<file path="src/rtl/wb_regfile.sv">
// Write-back register file: 32x16 array, two async read ports,
// post-reset clear sequencer. Macro WB_REGFILE_BYPASS_EN enables WB->ID bypass.
// Ports: clk, rst (sync, active-high); write/quarter/writeReg/writeData commit
// from MEM/WB; rd_addr_a/b -> rd_data_a/b; busy (clearing), wr_drop (sticky).
module wb_regfile #(
  parameter int DATA_W = 16,
  parameter int ADDR_W = 5
) (
  input  logic              clk,
  input  logic              rst,
  input  logic              write,
  input  logic [1:0]        quarter,
  input  logic [ADDR_W-1:0] writeReg,
  input  logic [DATA_W-1:0] writeData,
  input  logic [ADDR_W-1:0] rd_addr_a,
  input  logic [ADDR_W-1:0] rd_addr_b,
  output logic [DATA_W-1:0] rd_data_a,
  output logic [DATA_W-1:0] rd_data_b,
  output logic              busy,
  output logic              wr_drop
);

  localparam int DEPTH = 1 << ADDR_W;
  localparam int H     = DATA_W / 2;

  typedef enum logic {
    CLEAR,
    RUN
  } state_t;

  state_t            r_state;
  state_t            w_state_nxt;
  logic [ADDR_W-1:0] r_ptr;
  logic [ADDR_W-1:0] w_ptr_nxt;
  logic              r_busy;
  logic              r_drop;
  logic [DATA_W-1:0] r_mem [DEPTH];

  logic              w_wr_en;
  logic              w_drop_set;
  logic [DATA_W-1:0] w_old;
  logic [DATA_W-1:0] w_merged;

  assign w_wr_en = (r_state == RUN) && write &&
                   (writeReg != '0);

  assign w_drop_set = (r_state == CLEAR) && write &&
                      (writeReg != '0);

  assign w_old = r_mem[writeReg];

  // Lane merge of commit data into the current word
  always_comb begin
    w_merged = writeData;
    unique case (quarter)
      2'b00: w_merged = writeData;
      2'b01: w_merged = {w_old[DATA_W-1:H],
                         writeData[H-1:0]};
      2'b10: w_merged = {writeData[DATA_W-1:H],
                         w_old[H-1:0]};
      2'b11: w_merged = {{(DATA_W-H){1'b0}},
                         writeData[H-1:0]};
      default: w_merged = writeData;
    endcase
  end

  always_comb begin
    w_state_nxt = r_state;
    w_ptr_nxt   = r_ptr;
    unique case (r_state)
      CLEAR: begin
        w_ptr_nxt = r_ptr + 1'b1;
        if (r_ptr == ADDR_W'(DEPTH - 1))
          w_state_nxt = RUN;
      end
      RUN: w_state_nxt = RUN;
      default: w_state_nxt = CLEAR;
    endcase
  end

  always_ff @(posedge clk) begin
    if (rst) begin
      r_state <= CLEAR;
      r_ptr   <= '0;
      r_busy  <= 1'b1;
      r_drop  <= 1'b0;
    end else begin
      r_state <= w_state_nxt;
      r_ptr   <= w_ptr_nxt;
      r_busy  <= (w_state_nxt == CLEAR);
      if (w_drop_set)
        r_drop <= 1'b1;
    end
  end

  // Array holds its contents through reset; the clear rewrites it
  always_ff @(posedge clk) begin
    if (!rst) begin
      if (r_state == CLEAR)
        r_mem[r_ptr] <= '0;
      else if (w_wr_en)
        r_mem[writeReg] <= w_merged;
    end
  end

  function automatic logic [DATA_W-1:0] rd_port(
    input logic [ADDR_W-1:0] a
  );
    logic [DATA_W-1:0] v;
    v = r_mem[a];
`ifdef WB_REGFILE_BYPASS_EN
    if (w_wr_en && (a == writeReg))
      v = w_merged;
`endif
    if (r_busy || (a == '0))
      v = '0;
    return v;
  endfunction

  assign rd_data_a = rd_port(rd_addr_a);
  assign rd_data_b = rd_port(rd_addr_b);
  assign busy      = r_busy;
  assign wr_drop   = r_drop;

endmodule

</file>
<file path="config.mk">
export PLATFORM = asap7
export DESIGN_NAME = wb_regfile
export DESIGN_NICKNAME = d
export VERILOG_FILES = /design/src/rtl/wb_regfile.sv
export SDC_FILE = /design/constraint.sdc
export NUM_CORES = 1
export LEC_CHECK = 0
export ABC_AREA = 1
export BUFFER_PORTS_ARGS = -buffer_cell BUFx4_ASAP7_75t_R
export CELL_PAD_IN_SITES_DETAIL_PLACEMENT = 0
export CELL_PAD_IN_SITES_GLOBAL_PLACEMENT = 1
export CORE_MARGIN = 1
export CORE_UTILIZATION = 51
export CORNER = TC
export DETAILED_ROUTE_END_ITERATION = 10
export HOLD_SLACK_MARGIN = 10.0
export PLACE_DENSITY_LB_ADDON = 0.1
export SYNTH_ARGS = -nofsm -noshare
export SYNTH_HDL_FRONTEND = slang
export SYNTH_SLANG_ARGS = --single-unit
</file>
<file path="constraint.sdc">
# times in ps, capacitances in fF
create_clock -name clk -period 550 [get_ports clk]
set_input_delay 137.5 -clock clk [delete_from_list [all_inputs] [get_ports clk]]
set_output_delay 137.5 -clock clk [all_outputs]
set_load 1 [all_outputs]
</file>
<file path="asap7_excerpts/config.mk">
# Some lines of asap7/config.mk
# A value set with ?= is a default, which the design's own settings replace.
export DONT_USE_CELLS          = *x1p*_ASAP7* *xp*_ASAP7*
export DONT_USE_CELLS          += SDF* ICG*
export MIN_ROUTING_LAYER       ?= M2
export MIN_CLK_ROUTING_LAYER   ?= M4
export MAX_ROUTING_LAYER       ?= M7
</file>
<file path="asap7_excerpts/tech.lef">
# Some lines of asap7/lef/asap7_tech_1x_201209.lef
LAYER M2
  TYPE ROUTING ;
  DIRECTION HORIZONTAL ;
  WIDTH 0.018 ;
  PITCH 0.045 0.036 ;
END M2
LAYER M3
  TYPE ROUTING ;
  DIRECTION VERTICAL ;
  PITCH 0.036 ;
  WIDTH 0.018 ;
END M3
LAYER M4
  TYPE ROUTING ;
  DIRECTION HORIZONTAL ;
  PITCH 0.048 ;
  WIDTH 0.024 ;
END M4
LAYER M5
  TYPE ROUTING ;
  DIRECTION VERTICAL ;
  PITCH 0.048 ;
  WIDTH 0.024 ;
END M5
LAYER M6
  TYPE ROUTING ;
  DIRECTION HORIZONTAL ;
  PITCH 0.064 ;
  WIDTH 0.032 ;
END M6
LAYER M7
  TYPE ROUTING ;
  DIRECTION VERTICAL ;
  PITCH 0.064 ;
  WIDTH 0.032 ;
  TYPE ROUTING ;
  DIRECTION VERTICAL ;
END M7
# Some lines of asap7/lef/asap7sc7p5t_28_R_1x_220121a.lef
SITE asap7sc7p5t
  CLASS CORE ;
  SIZE 0.054 BY 0.270 ;
END asap7sc7p5t
</file>
<file path="asap7_excerpts/setRC.tcl">
# Some lines of asap7/setRC.tcl
# Resistance in kohm and capacitance in fF, per um of wire. Final timing uses extracted values instead.
set_layer_rc -layer M2 -resistance 4.62311E-02 -capacitance 1.84542E-01
set_layer_rc -layer M3 -resistance 3.63251E-02 -capacitance 1.53955E-01
set_layer_rc -layer M4 -resistance 2.03083E-02 -capacitance 1.89434E-01
set_layer_rc -layer M5 -resistance 1.93005E-02 -capacitance 1.71593E-01
set_layer_rc -layer M6 -resistance 1.18619E-02 -capacitance 1.76146E-01
set_layer_rc -layer M7 -resistance 1.25311E-02 -capacitance 1.47030E-01
set_wire_rc -signal -resistance 3.23151E-02 -capacitance 1.73323E-01
set_wire_rc -clock -resistance 5.13971E-02 -capacitance 1.44549E-01
</file>
<file path="asap7_excerpts/cells.lib">
/* An excerpt, not the whole library; the values are those that the flow read. It holds, for a
   selection of cell families, the type with the most instances after synthesis of run 1. It also
   covers part of the worst setup path after synthesis of run 1. Delay tables are given for some
   arcs of that path. Units and nominal conditions, the same in each file, are given once.
   Everything else is left out. */
/* asap7/lib/NLDM/asap7sc7p5t_AO_RVT_TT_nldm_211120.lib.gz */
library (asap7sc7p5t_AO_RVT_TT_nldm_211120) {
  delay_model : table_lookup;
  capacitive_load_unit (1,ff);
  leakage_power_unit : "1pW";
  time_unit : "1ps";
  voltage_unit : "1V";
  nom_temperature : 25;
  nom_voltage : 0.7;
  operating_conditions (PVT_0P7V_25C) {
    process : 1;
    temperature : 25;
    voltage : 0.7;
  }
  cell (AO21x1_ASAP7_75t_R) {
    area : 0.08748;
    leakage_power () {
      value : 121.333;
    }
    pin (Y) {
      direction : output;
      function : "(A1 * A2) + (B)";
    }
    pin (A1) {
      direction : input;
      capacitance : 0.556025;
    }
    pin (A2) {
      direction : input;
      capacitance : 0.57002;
    }
    pin (B) {
      direction : input;
      capacitance : 0.570737;
    }
  }
}
/* asap7/lib/NLDM/asap7sc7p5t_INVBUF_RVT_TT_nldm_220122.lib.gz */
library (asap7sc7p5t_INVBUF_RVT_TT_nldm_211120) {
  lu_table_template (delay_template_7x7_x1) {
    variable_1 : input_net_transition;
    variable_2 : total_output_net_capacitance;
  }
  cell (BUFx2_ASAP7_75t_R) {
    area : 0.0729;
    pin (Y) {
      direction : output;
      function : "A";
      timing () {
        related_pin : "A";
        timing_sense : positive_unate;
        timing_type : combinational;
        cell_rise (delay_template_7x7_x1) {
          index_1 ("5, 10, 20, 40, 80, 160, 320");
          index_2 ("1.44, 2.88, 5.76, 11.52, 23.04, 46.08, 92.16");
          values ( \
            "17.1391, 20.4947, 26.5415, 38.1179, 60.9729, 106.576, 197.685", \
            "18.9382, 22.2233, 28.3809, 39.8884, 62.7182, 108.327, 199.436", \
            "22.2077, 25.515, 31.5351, 43.0399, 65.9169, 111.526, 202.637", \
            "27.6291, 31.04, 37.1229, 48.6769, 71.4952, 117.088, 208.215", \
            "34.9755, 38.488, 44.615, 56.2311, 79.1033, 124.755, 215.846", \
            "44.65, 48.4698, 54.6971, 66.3408, 89.2373, 135.164, 226.117", \
            "56.8816, 61.3067, 67.9985, 79.7046, 102.412, 148.057, 239.265" \
          );
        }
      }
    }
    pin (A) {
      direction : input;
      capacitance : 0.534279;
    }
  }
  cell (INVx1_ASAP7_75t_R) {
    area : 0.04374;
    leakage_power () {
      value : 51.1588;
    }
    pin (Y) {
      direction : output;
      function : "!A";
    }
    pin (A) {
      direction : input;
      capacitance : 0.619928;
    }
  }
}
/* asap7/lib/NLDM/asap7sc7p5t_OA_RVT_TT_nldm_211120.lib.gz */
library (asap7sc7p5t_OA_RVT_TT_nldm_211120) {
  cell (OAI21x1_ASAP7_75t_R) {
    area : 0.11664;
    leakage_power () {
      value : 140.085;
    }
    pin (Y) {
      direction : output;
      function : "(!A1 * !A2) + (!B)";
    }
    pin (A1) {
      direction : input;
      capacitance : 1.1124;
    }
    pin (A2) {
      direction : input;
      capacitance : 0.952497;
    }
    pin (B) {
      direction : input;
      capacitance : 1.25069;
    }
  }
}
/* asap7/lib/NLDM/asap7sc7p5t_SEQ_RVT_TT_nldm_220123.lib */
library (asap7sc7p5t_SEQ_RVT_TT_nldm_220123) {
  cell (DFFHQNx1_ASAP7_75t_R) {
    area : 0.2916;
    leakage_power () {
      value : 229.737;
    }
    pin (QN) {
      direction : output;
      function : "IQN";
    }
    pin (CLK) {
      direction : input;
      capacitance : 0.474736;
    }
    pin (D) {
      direction : input;
      capacitance : 0.558822;
    }
    ff (IQN,IQNN) {
      clocked_on : "CLK";
      next_state : "!D";
    }
  }
}
/* asap7/lib/NLDM/asap7sc7p5t_SIMPLE_RVT_TT_nldm_211120.lib.gz */
library (asap7sc7p5t_SIMPLE_RVT_TT_nldm_211120) {
  lu_table_template (delay_template_7x7_x1) {
    variable_1 : input_net_transition;
    variable_2 : total_output_net_capacitance;
  }
  cell (NAND2x1_ASAP7_75t_R) {
    area : 0.08748;
    leakage_power () {
      value : 91.2355;
    }
    pin (Y) {
      direction : output;
      function : "(!A) + (!B)";
    }
    pin (A) {
      direction : input;
      capacitance : 0.990183;
    }
    pin (B) {
      direction : input;
      capacitance : 0.990331;
    }
  }
  cell (NOR2x1_ASAP7_75t_R) {
    area : 0.08748;
    pin (Y) {
      direction : output;
      function : "(!A * !B)";
      timing () {
        related_pin : "B";
        timing_sense : negative_unate;
        timing_type : combinational;
        cell_rise (delay_template_7x7_x1) {
          index_1 ("5, 10, 20, 40, 80, 160, 320");
          index_2 ("0.72, 1.44, 2.88, 5.76, 11.52, 23.04, 46.08");
          values ( \
            "8.21993, 11.1629, 16.8677, 28.0452, 50.4656, 95.2178, 184.709", \
            "9.71345, 12.7294, 18.3724, 29.6078, 52.0548, 96.8005, 186.4", \
            "12.2779, 15.8252, 21.623, 32.8967, 55.2697, 99.886, 189.438", \
            "15.6756, 20.4139, 27.8606, 39.4473, 61.8779, 106.531, 195.971", \
            "19.9003, 26.358, 36.3008, 51.8688, 75.5422, 120.47, 208.914", \
            "25.2662, 33.8815, 47.4124, 68.0857, 99.8104, 147.629, 237.408", \
            "31.9081, 43.0836, 61.2083, 89.1961, 132.093, 195.567, 292.277" \
          );
        }
      }
    }
    pin (A) {
      direction : input;
      capacitance : 1.00136;
    }
    pin (B) {
      direction : input;
      capacitance : 1.01718;
    }
  }
}
</file>
# Word-level counts from Yosys, hierarchy flattened
# Memory sizes are Yosys's and may differ from the RTL's.
# Index checks and enable logic that the tools add are counted.
# word_totals
reg_bits	8
ram_bits	512
input_bits	36
output_inout_bits	34
word_cells	42
mem_count	1
# classes
n_addsub	1
eq_ne	6
n_mux	15
bitwise	2
n_reduce_logical	13
# memory_table
memory	words	word_bits	read_ports	rd_ports_with_merged_regs	wr	line	source
r_mem	32	16	2	0	1	37	logic [DATA_W-1:0] r_mem [DEPTH];
# ops
op	n
16-bit one-hot mux with 4 select lines	1
16-bit 2-to-1 mux	3
16-bit OR reduction	1
5-bit logical NOT	2
1-bit 2-to-1 mux	8
5-bit by 1-bit adder with 5-bit output, second input constant	1
5-bit equality test, second input constant	1
5-bit 2-to-1 mux	1
5-bit nonzero test	1
2-bit equality test, second input constant	2
1-bit logical AND	4
2-bit AND reduction	2
2-bit by 1-bit equality test with 1-bit output, second input constant	1
2-bit logical NOT	1
1-bit logical OR	2
2-bit 2-to-1 mux	1
1-bit inequality test, second input constant	2
1-bit inverter	2
1-bit one-hot mux with 2 select lines	1

# Longest topological paths before layout
# Gate-level depths: netlist of run 1.
# logic_depth
word_depth	9
ltp_mapped	14
ltp_nobuf	10

# Least setup slack after synthesis of run 1
# Ideal clock, no wire load.
# synth_path
path_type	in2out
start	input port rd_addr_a[4]
end	output port rd_data_a[0]
t_arrival_ps	397.0
required_time_ps	412.5
setup_slack_ps	15.5
stages	9
path_buffers	3
path_cell_list	BUFx2 > INVx1 > AND2x2 > AO21x1 > BUFx2 > INVx1 > BUFx2 > OAI21x1 > NOR2x1
# synth_via
elab_chain_len	3
elab_cells_between_ends	4
cone_classes	1 x mux; 2 x reduce/logical; 1 x memory
# synth_rtl
item	line	source
start, declared	15	input logic [ADDR_W-1:0] rd_addr_a,
branches (longest 2 deep; another with memory read 32 x 16 bit)	n/a	
16-bit 2-to-1 mux (*)	115	if (r_busy || (a == '0))
end, declared	17	output logic [DATA_W-1:0] rd_data_a,
# Every way passes the cells marked *.

# Final worst setup path of run 1
# layout_path
start	input port rd_addr_a[1]
end	output port rd_data_a[10]
# Same word-level chain as after synthesis.

# Cells and area after synthesis of run 1, for the excerpt's cell types
# synth_cells_by_type
lib_cell	n	total_area_um2
AO21x1	780	68.234
OAI21x1	627	73.133
DFFHQNx1	520	151.632
NAND2x1	520	45.490
INVx1	511	22.351
BUFx2	336	24.494
NOR2x1	94	8.223
other types (25)	1182	148.818
all cells	4570	542.376

# Slew, load and delay along the worst setup path after synthesis of run 1
# Ideal clock, no wire load.
# synth_path_start
path_type	in2out
port_arrival_ps	137.5
# synth_path_arcs
lib_cell	pins	edges	input_slew_ps	fanout	load_cap_fF	cell_delay_ps
BUFx2	A->Y	rise->rise	0.0	7	6.33	25.8
INVx1	A->Y	rise->fall	31.3	9	9.88	45.2
AND2x2	A->Y	fall->fall	69.2	1	0.55	37.2
AO21x1	A1->Y	fall->fall	9.5	1	0.53	20.2
BUFx2	A->Y	fall->fall	8.8	5	5.15	26.9
INVx1	A->Y	fall->rise	21.6	3	3.03	22.3
BUFx2	A->Y	rise->rise	30.7	10	12.49	48.0
OAI21x1	B->Y	rise->fall	58.1	1	1.01	19.7
NOR2x1	B->Y	fall->rise	21.9	1	1.00	14.0
# synth_path_end
t_arrival_ps	397.0
required_time_ps	412.5
setup_slack_ps	15.5

==> results of run 1 <==
## cells by family (layout without fill, tap and decap cells)
| family | count (synthesis) | after routing |
|---|---|---|
| DFF | 520 | 520 |
| buffers and inverters | 944 | 949 |
| and+or+nand+nor | 1161 | 1161 |
| AOI/OAI and AO/OA | 1945 | 1945 |
## repair_timing
| item | CTS | global route |
|---|---|---|
| hold buffers | 0 | 0 |
| endpoints found under the hold margin | 0 | 0 |
| setup endpoints to repair | 4 | 26 |
| cloned | 0 | 4 |
| gates resized for setup | 5 | 51 |
| setup buffers | 0 | 4 |
| pin swaps | 1 | 30 |
## critical path: stages
cell and delay (ps):
BUFx5 26, BUFx6f 29, BUFx6f 30, OA21x2 28, OA21x2 18, AOI21x1 19, AOI211x1 37, NOR2x1 25
NOR2x1 20, BUFx4 31
## layout make-up
type	count	area share, %
repair inverters	1	0.01521
clock inverters	3	0.09889
well taps	301	1.526
repair buffers	373	7.488
inverters	515	4.055
multi-input cells	3106	58.03
flip-flops and latches	520	26.37
clock buffers	57	2.419
## layer usage
layer  GRT usage, %  vias up
M7                0        -
M6                0        0
M5            2.343        4
M4            6.829      229
M3            34.69     3229
M2            41.91    24530
M1                -    15260
## per-stage QoR
step | instances | instance area, um2 | total power, W | hold WS (ps) | TNS, ps
after CTS | 4869 | 571.6 | 0.002706 | 53.00 | -0.2909
final | 4876 | 575.0 | 0.002725 | 52.83 | -11.15
after global placement | 4809 | 556.9 | 0.001770 | 52.40 | -20.37
after global routing | 4876 | 575.0 | 0.002768 | 54.29 | -6.456
after floorplan | 4570 | 542.4 | 0.001664 | 51.13 | 0
after detailed placement | 4809 | 556.9 | 0.001771 | 52.95 | -15.60
## path summary, 6_finish.rpt
path	end
min reg2reg	r_mem[0][3]$_DFFE_PP_
min	r_mem[0][3]$_DFFE_PP_
max reg2reg	r_mem[17][3]$_DFFE_PP_
max	rd_data_a[10]
## layout by cell type, fill, tap and decap left out, types with 73 or more instances in the layout
| master | synthesis | layout |
|---|---|---|
| AND3x1 | 73 | 73 |
| BUFx6f | 28 | 94 |
| AO21x1 | 780 | 780 |
| AOI21x1 | 127 | 127 |
| INVx1 | 511 | 502 |
| NAND3x1 | 386 | 386 |
| OAI21x1 | 627 | 627 |
| NAND2x1 | 520 | 520 |
| NOR2x1 | 94 | 92 |
| OA21x2 | 365 | 365 |
| BUFx3 | 48 | 182 |
| DFFHQNx1 | 520 | 520 |
## state kept, by name, indices dropped and copies added, names as in the netlist
signal	flops
wr_drop	1
r_mem	512
r_ptr	5
busy	1
r_state	1
## power breakdown
| group | switching, W | leakage (nW) | total (W) | internal, W |
|---|---|---|---|---|
| Combinational | 0.000320 | 370 | 0.000539 | 0.000218 |
| Clock | 0.000447 | 21.8 | 0.000974 | 0.000528 |
| Sequential | 0.0000340 | 114 | 0.00121 | 0.00118 |
==> results_dict.tcl, run 1 <==
set metrics [dict create \
    synth-main-ff-cell "DFFHQNx1" \
    detail_route.vias_per_cell 8.869 \
    synthDistinctLibCells 32 \
    holdPathStages 1 \
    clk_latency_ps 100 \
    async_flop_share_pct 0 \
    drc 0 \
    ys_top_cells_by_area "DFFHQNx1, OAI21x1, AO21x1" \
    post-route-util_pct 54.50 \
    dr.first_iter.drc_count 748 \
    clock.fmax_ghz 1.797 \
    ys_seq_area_share_pct 27.96 \
    worst_pin_slew_ps 351.1 \
    synth-seq-cells 520 \
    postLayoutSetupSlackWorst_ps -6.484 \
    setup_violations 3 \
    synth_compound_area_share_pct 37.03 \
    multi_input_area_um2 333.6 \
    fin_nets 4587 \
    synthSimpleGateAreaFrac_pct 24.47 \
    final-hold-violation-count 0 \
    area.growth.synth_to_final_pct 6.013 \
    n_antenna_cell 0 \
    post-place-ws_ps -12.79 \
    r2r_cells 10 \
    gp_congestion 0.6340 \
    max_cap_violations 0 \
    vias 43250 \
    period_share_pct 101.2 \
    yosysWarnings 1 \
    syn_inst 4570 \
    synth_xor_area_share_pct 0 \
    num_rows 120 \
    synth_most_common_cell "AO21x1" \
    synth_fa_ha_area_share_pct 0 \
    syn_area_um2 542.4 \
    coreArea_um2 1055 \
    syn-num-nets 4606 \
    startpoint "rd_addr_a[1]" \
    drtPass1Iterations 4 \
    grt_usage_pct 17.57 \
    rsz0062_at_grt "yes" \
    hold_start "r_mem[0][3]$_DFFE_PP_" \
    grt_pass1_wl_um 24890 \
    dp_hpwl_um 12700 \
    cts_sinks 520 \
    synth_top_area_cell "DFFHQNx1" \
    skew_ps 9.834 \
    die_width_um 34.61 \
    clockBufferDepth 3 \
    regArea_um2 151.6 \
    antenna_left 0 \
    peakVddDrop_mv 4.592 \
    htreeDepth 2 \
    grt_overflow 0 \
    syn-mean-instance-area_um2 0.1187 \
    top_layer_used "M6" \
    ios 70 \
    wirelength_m2_um 6723 \
    path_max_fanout 17 \
    port_buffers 69 \
    path_class "in2out" \
    status "finished, violations left" \
    rrSetupSlack_ps 78 \
    synth.top_cells.by_count "AO21x1, OAI21x1, DFFHQNx1, NAND2x1, INVx1" \
    fillers 6056 \
    wl_m3_um 8524 \
    grt_max_degree 85 \
    grt_pass1_vias 36030 \
    hp-class "reg2reg" \
    cp-start-kind "input pin" \
    power_density_nw_per_um2 4738 \
    leakage_nw 505.4 \
    drv_slew 42 \
    die_h_um 34.61 \
    netlist.area_leader.share_pct 27.96 \
    die_area_um2 1198 \
    required_ps 413 \
    worstPathArrival_ps 419 \
    cts_buffers 34 \
    root_buffer "BUFx8" \
    layout-drive-gt1-share_pct 18.78 \
    slew_headroom_pct -9.718 \
    violations "max-slew violations, negative setup slack" \
    reg2reg_from "r_state$_SDFF_PP0_" \
    clk_pin_slew_ps 17 \
    synth_comb_area_leader "compound AO/OA/AOI/OAI gates" \
    wl_m4_um 2571 \
    endpoint_kind "output pin" \
    cts_tree "built" \
    initial_core_util_pct 51.41 \
    drt_wl_total_um 18180 \
    min_period_ps 556.5 \
    wl_per_cell_um 3.728 \
]
No activity file was read; power rests on OpenSTA's default activity.
==> run 2, diff against run 1 <==
==> constraint.sdc (replaced) <==
# times in ps, capacitances in fF
create_clock -name clk -period 550 [get_ports clk]
set_input_delay 82.5 -clock clk [delete_from_list [all_inputs] [get_ports clk]]
set_output_delay 82.5 -clock clk [all_outputs]
set_load 1 [all_outputs]
==> results_dict.tcl, run 2 (synthesis gave the netlist of run 1 again) <==
set metrics [dict create \
    status "complete, no violations" \
    leakage_nw 483.3 \
    postLayoutSetupSlackWorst_ps 31.27 \
    largest_register_ffs 512 \
    skew_ps 10.62 \
    wl_per_cell_um 3.745 \
    grt_overflow 0 \
    p_switching_w 0.0008027 \
    drv_slew 0 \
    dr.first_iter.drc_count 735 \
    die_area_um2 1198 \
    ctsResizeCount 0 \
    gp_congestion 0.6174 \
    worst_pin_slew_ps 291.2 \
    endpoint_kind "output pin" \
    largestRegisters "r_mem (512), r_ptr (5)" \
    wl_m4_um 2524 \
    worstPathArrival_ps 436 \
    final_cell_mix "AO21x1, OAI21x1, NAND2x1, DFFHQNx1, INVx1" \
    fin_nets 4479 \
    power_frac_seq_pct 44.4 \
    clock.fmax_ghz 1.928 \
    swShare_pct 29.43 \
    path_max_fanout 87 \
    drt_wl_total_um 17860 \
    regMostFlops "r_mem" \
    min_period_ps 518.7 \
    drtPass1Iterations 6 \
    ios 70 \
    detail_route.vias_per_cell 8.977 \
    drc 0 \
    initial_core_util_pct 51.41 \
    rrSetupSlack_ps 58 \
    dp_hpwl_um 11690 \
    cts_tree "built" \
    clk_pin_slew_ps 16 \
    grt_use_m3_pct 34.97 \
    clk_latency_ps 99 \
    required_ps 468 \
    final-hold-violation-count 0 \
    port_buffers 69 \
    power_density_nw_per_um2 4863 \
    root_buffer "BUFx8" \
    wl_m3_um 8556 \
    final_common_cell "AO21x1" \
    grt_max_degree 88 \
    rsz0062_at_grt "no" \
    num_rows 120 \
    die_width_um 34.61 \
    layout-drive-gt1-share_pct 16.76 \
    n_antenna_cell 0 \
    grt_pass1_wl_um 24600 \
    tns_ps 0 \
    cts_setup_buffers 0 \
    grt_use_m2_pct 40.92 \
    grt_usage_pct 17.36 \
    setup_violations 0 \
    busiest_layer "M2" \
    vias 42810 \
    area.growth.synth_to_final_pct 3.428 \
    grt_pass1_vias 35620 \
    max_cap_violations 0 \
    period_share_pct 94.31 \
    clkPwrFrac_pct 36.7 \
    antenna_left 0 \
    cp-start-kind "input pin" \
    cts_buffers 34 \
    htreeDepth 2 \
    slew_headroom_pct 8.994 \
    peakVddDrop_mv 4.373 \
    power_frac_comb_pct 18.9 \
    die_h_um 34.61 \
    hp-class "in2reg" \
    power.internal_w 0.001925 \
    wirelength_m2_um 6565 \
    gr-usage-m4_pct 7.097 \
    path_class "in2out" \
    post-place-ws_ps 39.61 \
    cts_sinks 520 \
    clockBufferDepth 3 \
    coreArea_um2 1055 \
]
-- run 2: cell count changes in the layout (fill, tap and decap cells not counted), moves of 5 or more --
cell,before,now
BUFx4f,11,5
BUFx2,8,3
BUFx6f,94,45
INVx3,1,7
BUFx12f,15,0
BUFx3,182,136
BUFx10,14,20
-- run 2: power by group through the flow --
| stage | registers, W | logic, W | clock network [W] |
|---|---|---|---|
| after floorplan | 0.00124 | 0.000425 | 0 |
| after global placement | 0.00125 | 0.000505 | 0 |
| after detailed placement | 0.00125 | 0.000506 | 0 |
| after CTS | 0.00121 | 0.000507 | 0.000994 |
| after global routing | 0.00121 | 0.000531 | 0.00103 |
| final | 0.00121 | 0.000517 | 0.00100 |
-- run 2: metrics by stage --
step                std cells  power [W]  util, %  cell area [um2]  hold slack, ps
global placement         4705   0.001752    51.66            545.0           53.45
finish                   4769   0.002728    53.17            561.0           21.50
CTS                      4767   0.002712    53.09            560.1           15.82
global route             4769   0.002770    53.17            561.0           15.45
floorplan                4570   0.001664        -            542.4           51.13
detailed placement       4705   0.001753    51.66            545.0           53.47
-- run 2: final timing paths --
kind                                  to  depth (start not counted)             startpoint
setup reg to reg  r_mem[21][2]$_DFFE_PP_                         10     r_state$_SDFF_PP0_
setup / recovery           rd_data_b[10]                          9           rd_addr_b[0]
hold / removal      wr_drop$_SDFFE_PP0P_                          2                  write
hold reg to reg    r_mem[0][3]$_DFFE_PP_                          1  r_mem[0][3]$_DFFE_PP_
-- run 2: final cells by class --
cell class,instances,area [um2]
Tap cell,301,8.777
Inverter,515,22.88
Clock inverter,8,0.8311
Timing Repair Buffer,266,29.15
Sequential cell,520,151.6
Fill cell,6009,494.0
Multi-Input combinational cell,3106,333.5
Clock buffer,53,14.17
-- run 2: worst max-delay path, cell delays in order --
cell     delay (ps)
BUFx5            24
BUFx10           30
OA21x2           64
OA21x2           21
OAI21x1          21
AOI21x1          27
OAI21x1          27
AOI21x1          17
BUFx4            34
-- run 2: per-layer routing --
layer  up-vias  part of all wire (%)
M3        3198                    48
M4         163                    14
M1       15040                     -
M2       24410                    37
M6           0                     0
M7           -                     0
M5           0                   1.2
-- run 2: repair_timing --
item | in CTS | in global routing
endpoints found under the setup margin | 0 | 0
hold endpoints to repair | 1 | 0
hold buffers | 1 | 0
==> run 3, diff against run 2 <==
--- a/config.mk
+++ b/config.mk
@@ -5,12 +5,12 @@
 export SDC_FILE = /design/constraint.sdc
 export NUM_CORES = 1
 export LEC_CHECK = 0
-export ABC_AREA = 1
+export ABC_AREA = 0
 export BUFFER_PORTS_ARGS = -buffer_cell BUFx4_ASAP7_75t_R
 export CELL_PAD_IN_SITES_DETAIL_PLACEMENT = 0
 export CELL_PAD_IN_SITES_GLOBAL_PLACEMENT = 1
 export CORE_MARGIN = 1
-export CORE_UTILIZATION = 51
+export CORE_UTILIZATION = 50
 export CORNER = TC
 export DETAILED_ROUTE_END_ITERATION = 10
 export HOLD_SLACK_MARGIN = 10.0
@@ -18,3 +18,4 @@
 export SYNTH_ARGS = -nofsm -noshare
 export SYNTH_HDL_FRONTEND = slang
 export SYNTH_SLANG_ARGS = --single-unit
+export TNS_END_PERCENT = 20
==> results_dict.tcl, run 3 <==
set metrics [dict create \
    status "finished, violations left" \
    grt_pass1_vias 29690 \
    async_flop_share_pct 0 \
    synthDistinctLibCells 43 \
    skew_ps 13.72 \
    synth_most_common_cell "NAND2x1" \
    dpl_cell_area_um2 454.3 \
    critPathMaxStageDelay_ps 81 \
    largest_register_ffs 512 \
    rsz0062_at_grt "no" \
    clockBufferDepth 3 \
    root_buffer "BUFx8" \
    fin_area_um2 469.3 \
    endpoint_kind "output pin" \
    path_cells "BUFx10 > BUFx10 > OA211x2 > AO21x1 > OA21x2 > AO33x2 > OA21x2 > BUFx4" \
    syn-num-nets 3877 \
    crit_path_top_delay_cell "OA211x2" \
    clk_latency_ps 107 \
    initial_core_util_pct 50.18 \
    syn_area_um2 459.7 \
    cts_sinks 520 \
    ios 70 \
    clock.fmax_ghz 1.818 \
    cp-start-kind "input pin" \
    clk_pin_slew_ps 18 \
    layout-drive-gt1-share_pct 38.11 \
    grt_usage_pct 14.42 \
    postLayoutSetupSlackWorst_ps -0.1237 \
    drtPass1Iterations 5 \
    port_buffers 69 \
    path_class "in2out" \
    final_common_cell "NAND2x1" \
    period_share_pct 100.0 \
    synth.top_cells.by_count "NAND2x1, OA21x2, DFFHQNx1, OA211x2, INVx1" \
    setup_violations 1 \
    grt_overflow 0 \
    die_area_um2 1045 \
    area.growth.synth_to_final_pct 2.090 \
    drt_wl_total_um 12980 \
    vias 35320 \
    netlist.area_leader.share_pct 32.99 \
    dp_hpwl_um 8752 \
    regMostFlops "r_mem" \
    gp_congestion 0.6206 \
    p_total_w 0.003049 \
    slew_headroom_pct 37.90 \
    cts_tree "built" \
    grt_pass1_wl_um 18520 \
    ys_seq_area_share_pct 32.99 \
    power_density_nw_per_um2 6498 \
    startpoint "rd_addr_b[0]" \
    final-hold-violation-count 0 \
    peakVddDrop_mv 3.497 \
    n_antenna_cell 0 \
    drv_slew 0 \
    drc 0 \
    hp-class "in2reg" \
    fin_nets 3715 \
    max_cap_violations 0 \
    synth-main-ff-cell "DFFHQNx1" \
    worstReg2RegEnd "r_mem[2][8]$_DFFE_PP_" \
    detail_route.vias_per_cell 8.869 \
    worstPathArrival_ps 468 \
    syn-mean-instance-area_um2 0.1197 \
    num_rows 112 \
    reg2reg_from "r_state$_SDFF_PP0_" \
    final_cell_mix "NAND2x1, OA21x2, DFFHQNx1" \
    r2r_cells 8 \
    synth_top_area_cell "DFFHQNx1" \
    leakage_nw 414.5 \
    antenna_left 0 \
    die_width_um 32.32 \
    cts_setup_buffers 0 \
    cts_buffers 31 \
    dr.first_iter.drc_count 912 \
    violations "negative setup slack" \
    setup.worst_path.end "rd_data_b[3]" \
    regArea_um2 151.6 \
    die_h_um 32.32 \
    wl_per_cell_um 3.258 \
    path_depth 8 \
    ys_top_cells_by_area "DFFHQNx1, NAND2x1, OA21x2" \
    multi_input_area_um2 262.3 \
    required_ps 468 \
    rrSetupSlack_ps 66 \
    fillers 4791 \
    yosysWarnings 1 \
    crit_buf_inv 3 \
    grt_max_degree 89 \
    path_max_fanout 88 \
    coreArea_um2 916.1 \
    htreeDepth 1 \
    syn_inst 3841 \
    largestRegisters "r_mem (512), r_ptr (5)" \
    worst_pin_slew_ps 198.7 \
    cpLargestDelayFamily "compound AO/OA/AOI/OAI gates" \
    synth-seq-cells 520 \
    min_period_ps 550.1 \
]
==> run 3: cell families after synthesis <==
group | count (synthesis) | share of synthesized area [%]
flops | 520 | 32.99
simple gates | 1319 | 25.45
compound gates | 1309 | 31.53
xor+xnor | 2 | 0.06978
buf+inv | 691 | 9.960
==> run 3: metrics by stage <==
step	std cells	hold WS (ps)	utilization, %	worst slack, ps	setup TNS [ps]
floorplan	3841	52.58	-	128.6	0
global placement	3925	54.61	49.59	39.13	0
detailed placement	3925	54.46	49.59	38.44	0
CTS	3982	10.52	51.22	37.57	0
global route	3983	18.77	51.23	11.28	0
finish	3983	24.04	51.23	-0.1237	-0.1237
==> run 3: layout make-up <==
cell class                 count  area share (%)
inverter                     326           3.063
clock inverter                 3         0.05592
tap                          281           1.746
sequential                   520           32.31
clock buffer                  53           3.113
multi-input combinational   2630           55.88
timing repair buffer         170           3.825
==> run 3: per-layer routing <==
| metal | track usage, % | wire length [um] |
|---|---|---|
| M5 | 1.628 | 236 |
| M4 | 4.191 | 1628 |
| M2 | 36.61 | 5208 |
| M7 | 0 | 0 |
| M3 | 27.91 | 5903 |
| M6 | 0 | 0 |
==> run 3: worst min path at each step <==
| stage | start | to | depth (start not counted) |
|---|---|---|---|
| finish | write | wr_drop$_SDFFE_PP0P_ | 3 |
| global route | write | wr_drop$_SDFFE_PP0P_ | 3 |
| CTS | rst | r_ptr[3]$_SDFFE_PP0N_ | 3 |
| detailed placement | r_mem[0][8]$_DFFE_PP_ | r_mem[0][8]$_DFFE_PP_ | 1 |
| global placement | r_mem[0][0]$_DFFE_PP_ | r_mem[0][0]$_DFFE_PP_ | 1 |
| floorplan | r_mem[0][10]$_DFFE_PP_ | r_mem[0][10]$_DFFE_PP_ | 1 |
==> run 3: repair_timing <==
item | 4_1_cts | 5_1_grt
endpoints found under the hold margin | 2 | 1
setup endpoints to repair | 0 | 0
hold buffers | 1 | 1
gates resized for setup | 0 | 0
==> run 3: worst reg2reg max path, stage delays in order, from the launching register on <==
cell,delay [ps]
DFFHQNx1,74
INVx1,45
AND4x2,95
BUFx3,69
NAND2x1,45
AO221x1,42
BUFx3,31
NAND2x1,38
OA21x2,24
==> run 3: report_power, final <==
| group | internal, W | switching [W] |
|---|---|---|
| clock | 0.000565 | 0.000420 |
| sequential | 0.00129 | 0.000128 |
| combinational | 0.000366 | 0.000283 |
| total | 0.00222 | 0.000830 |
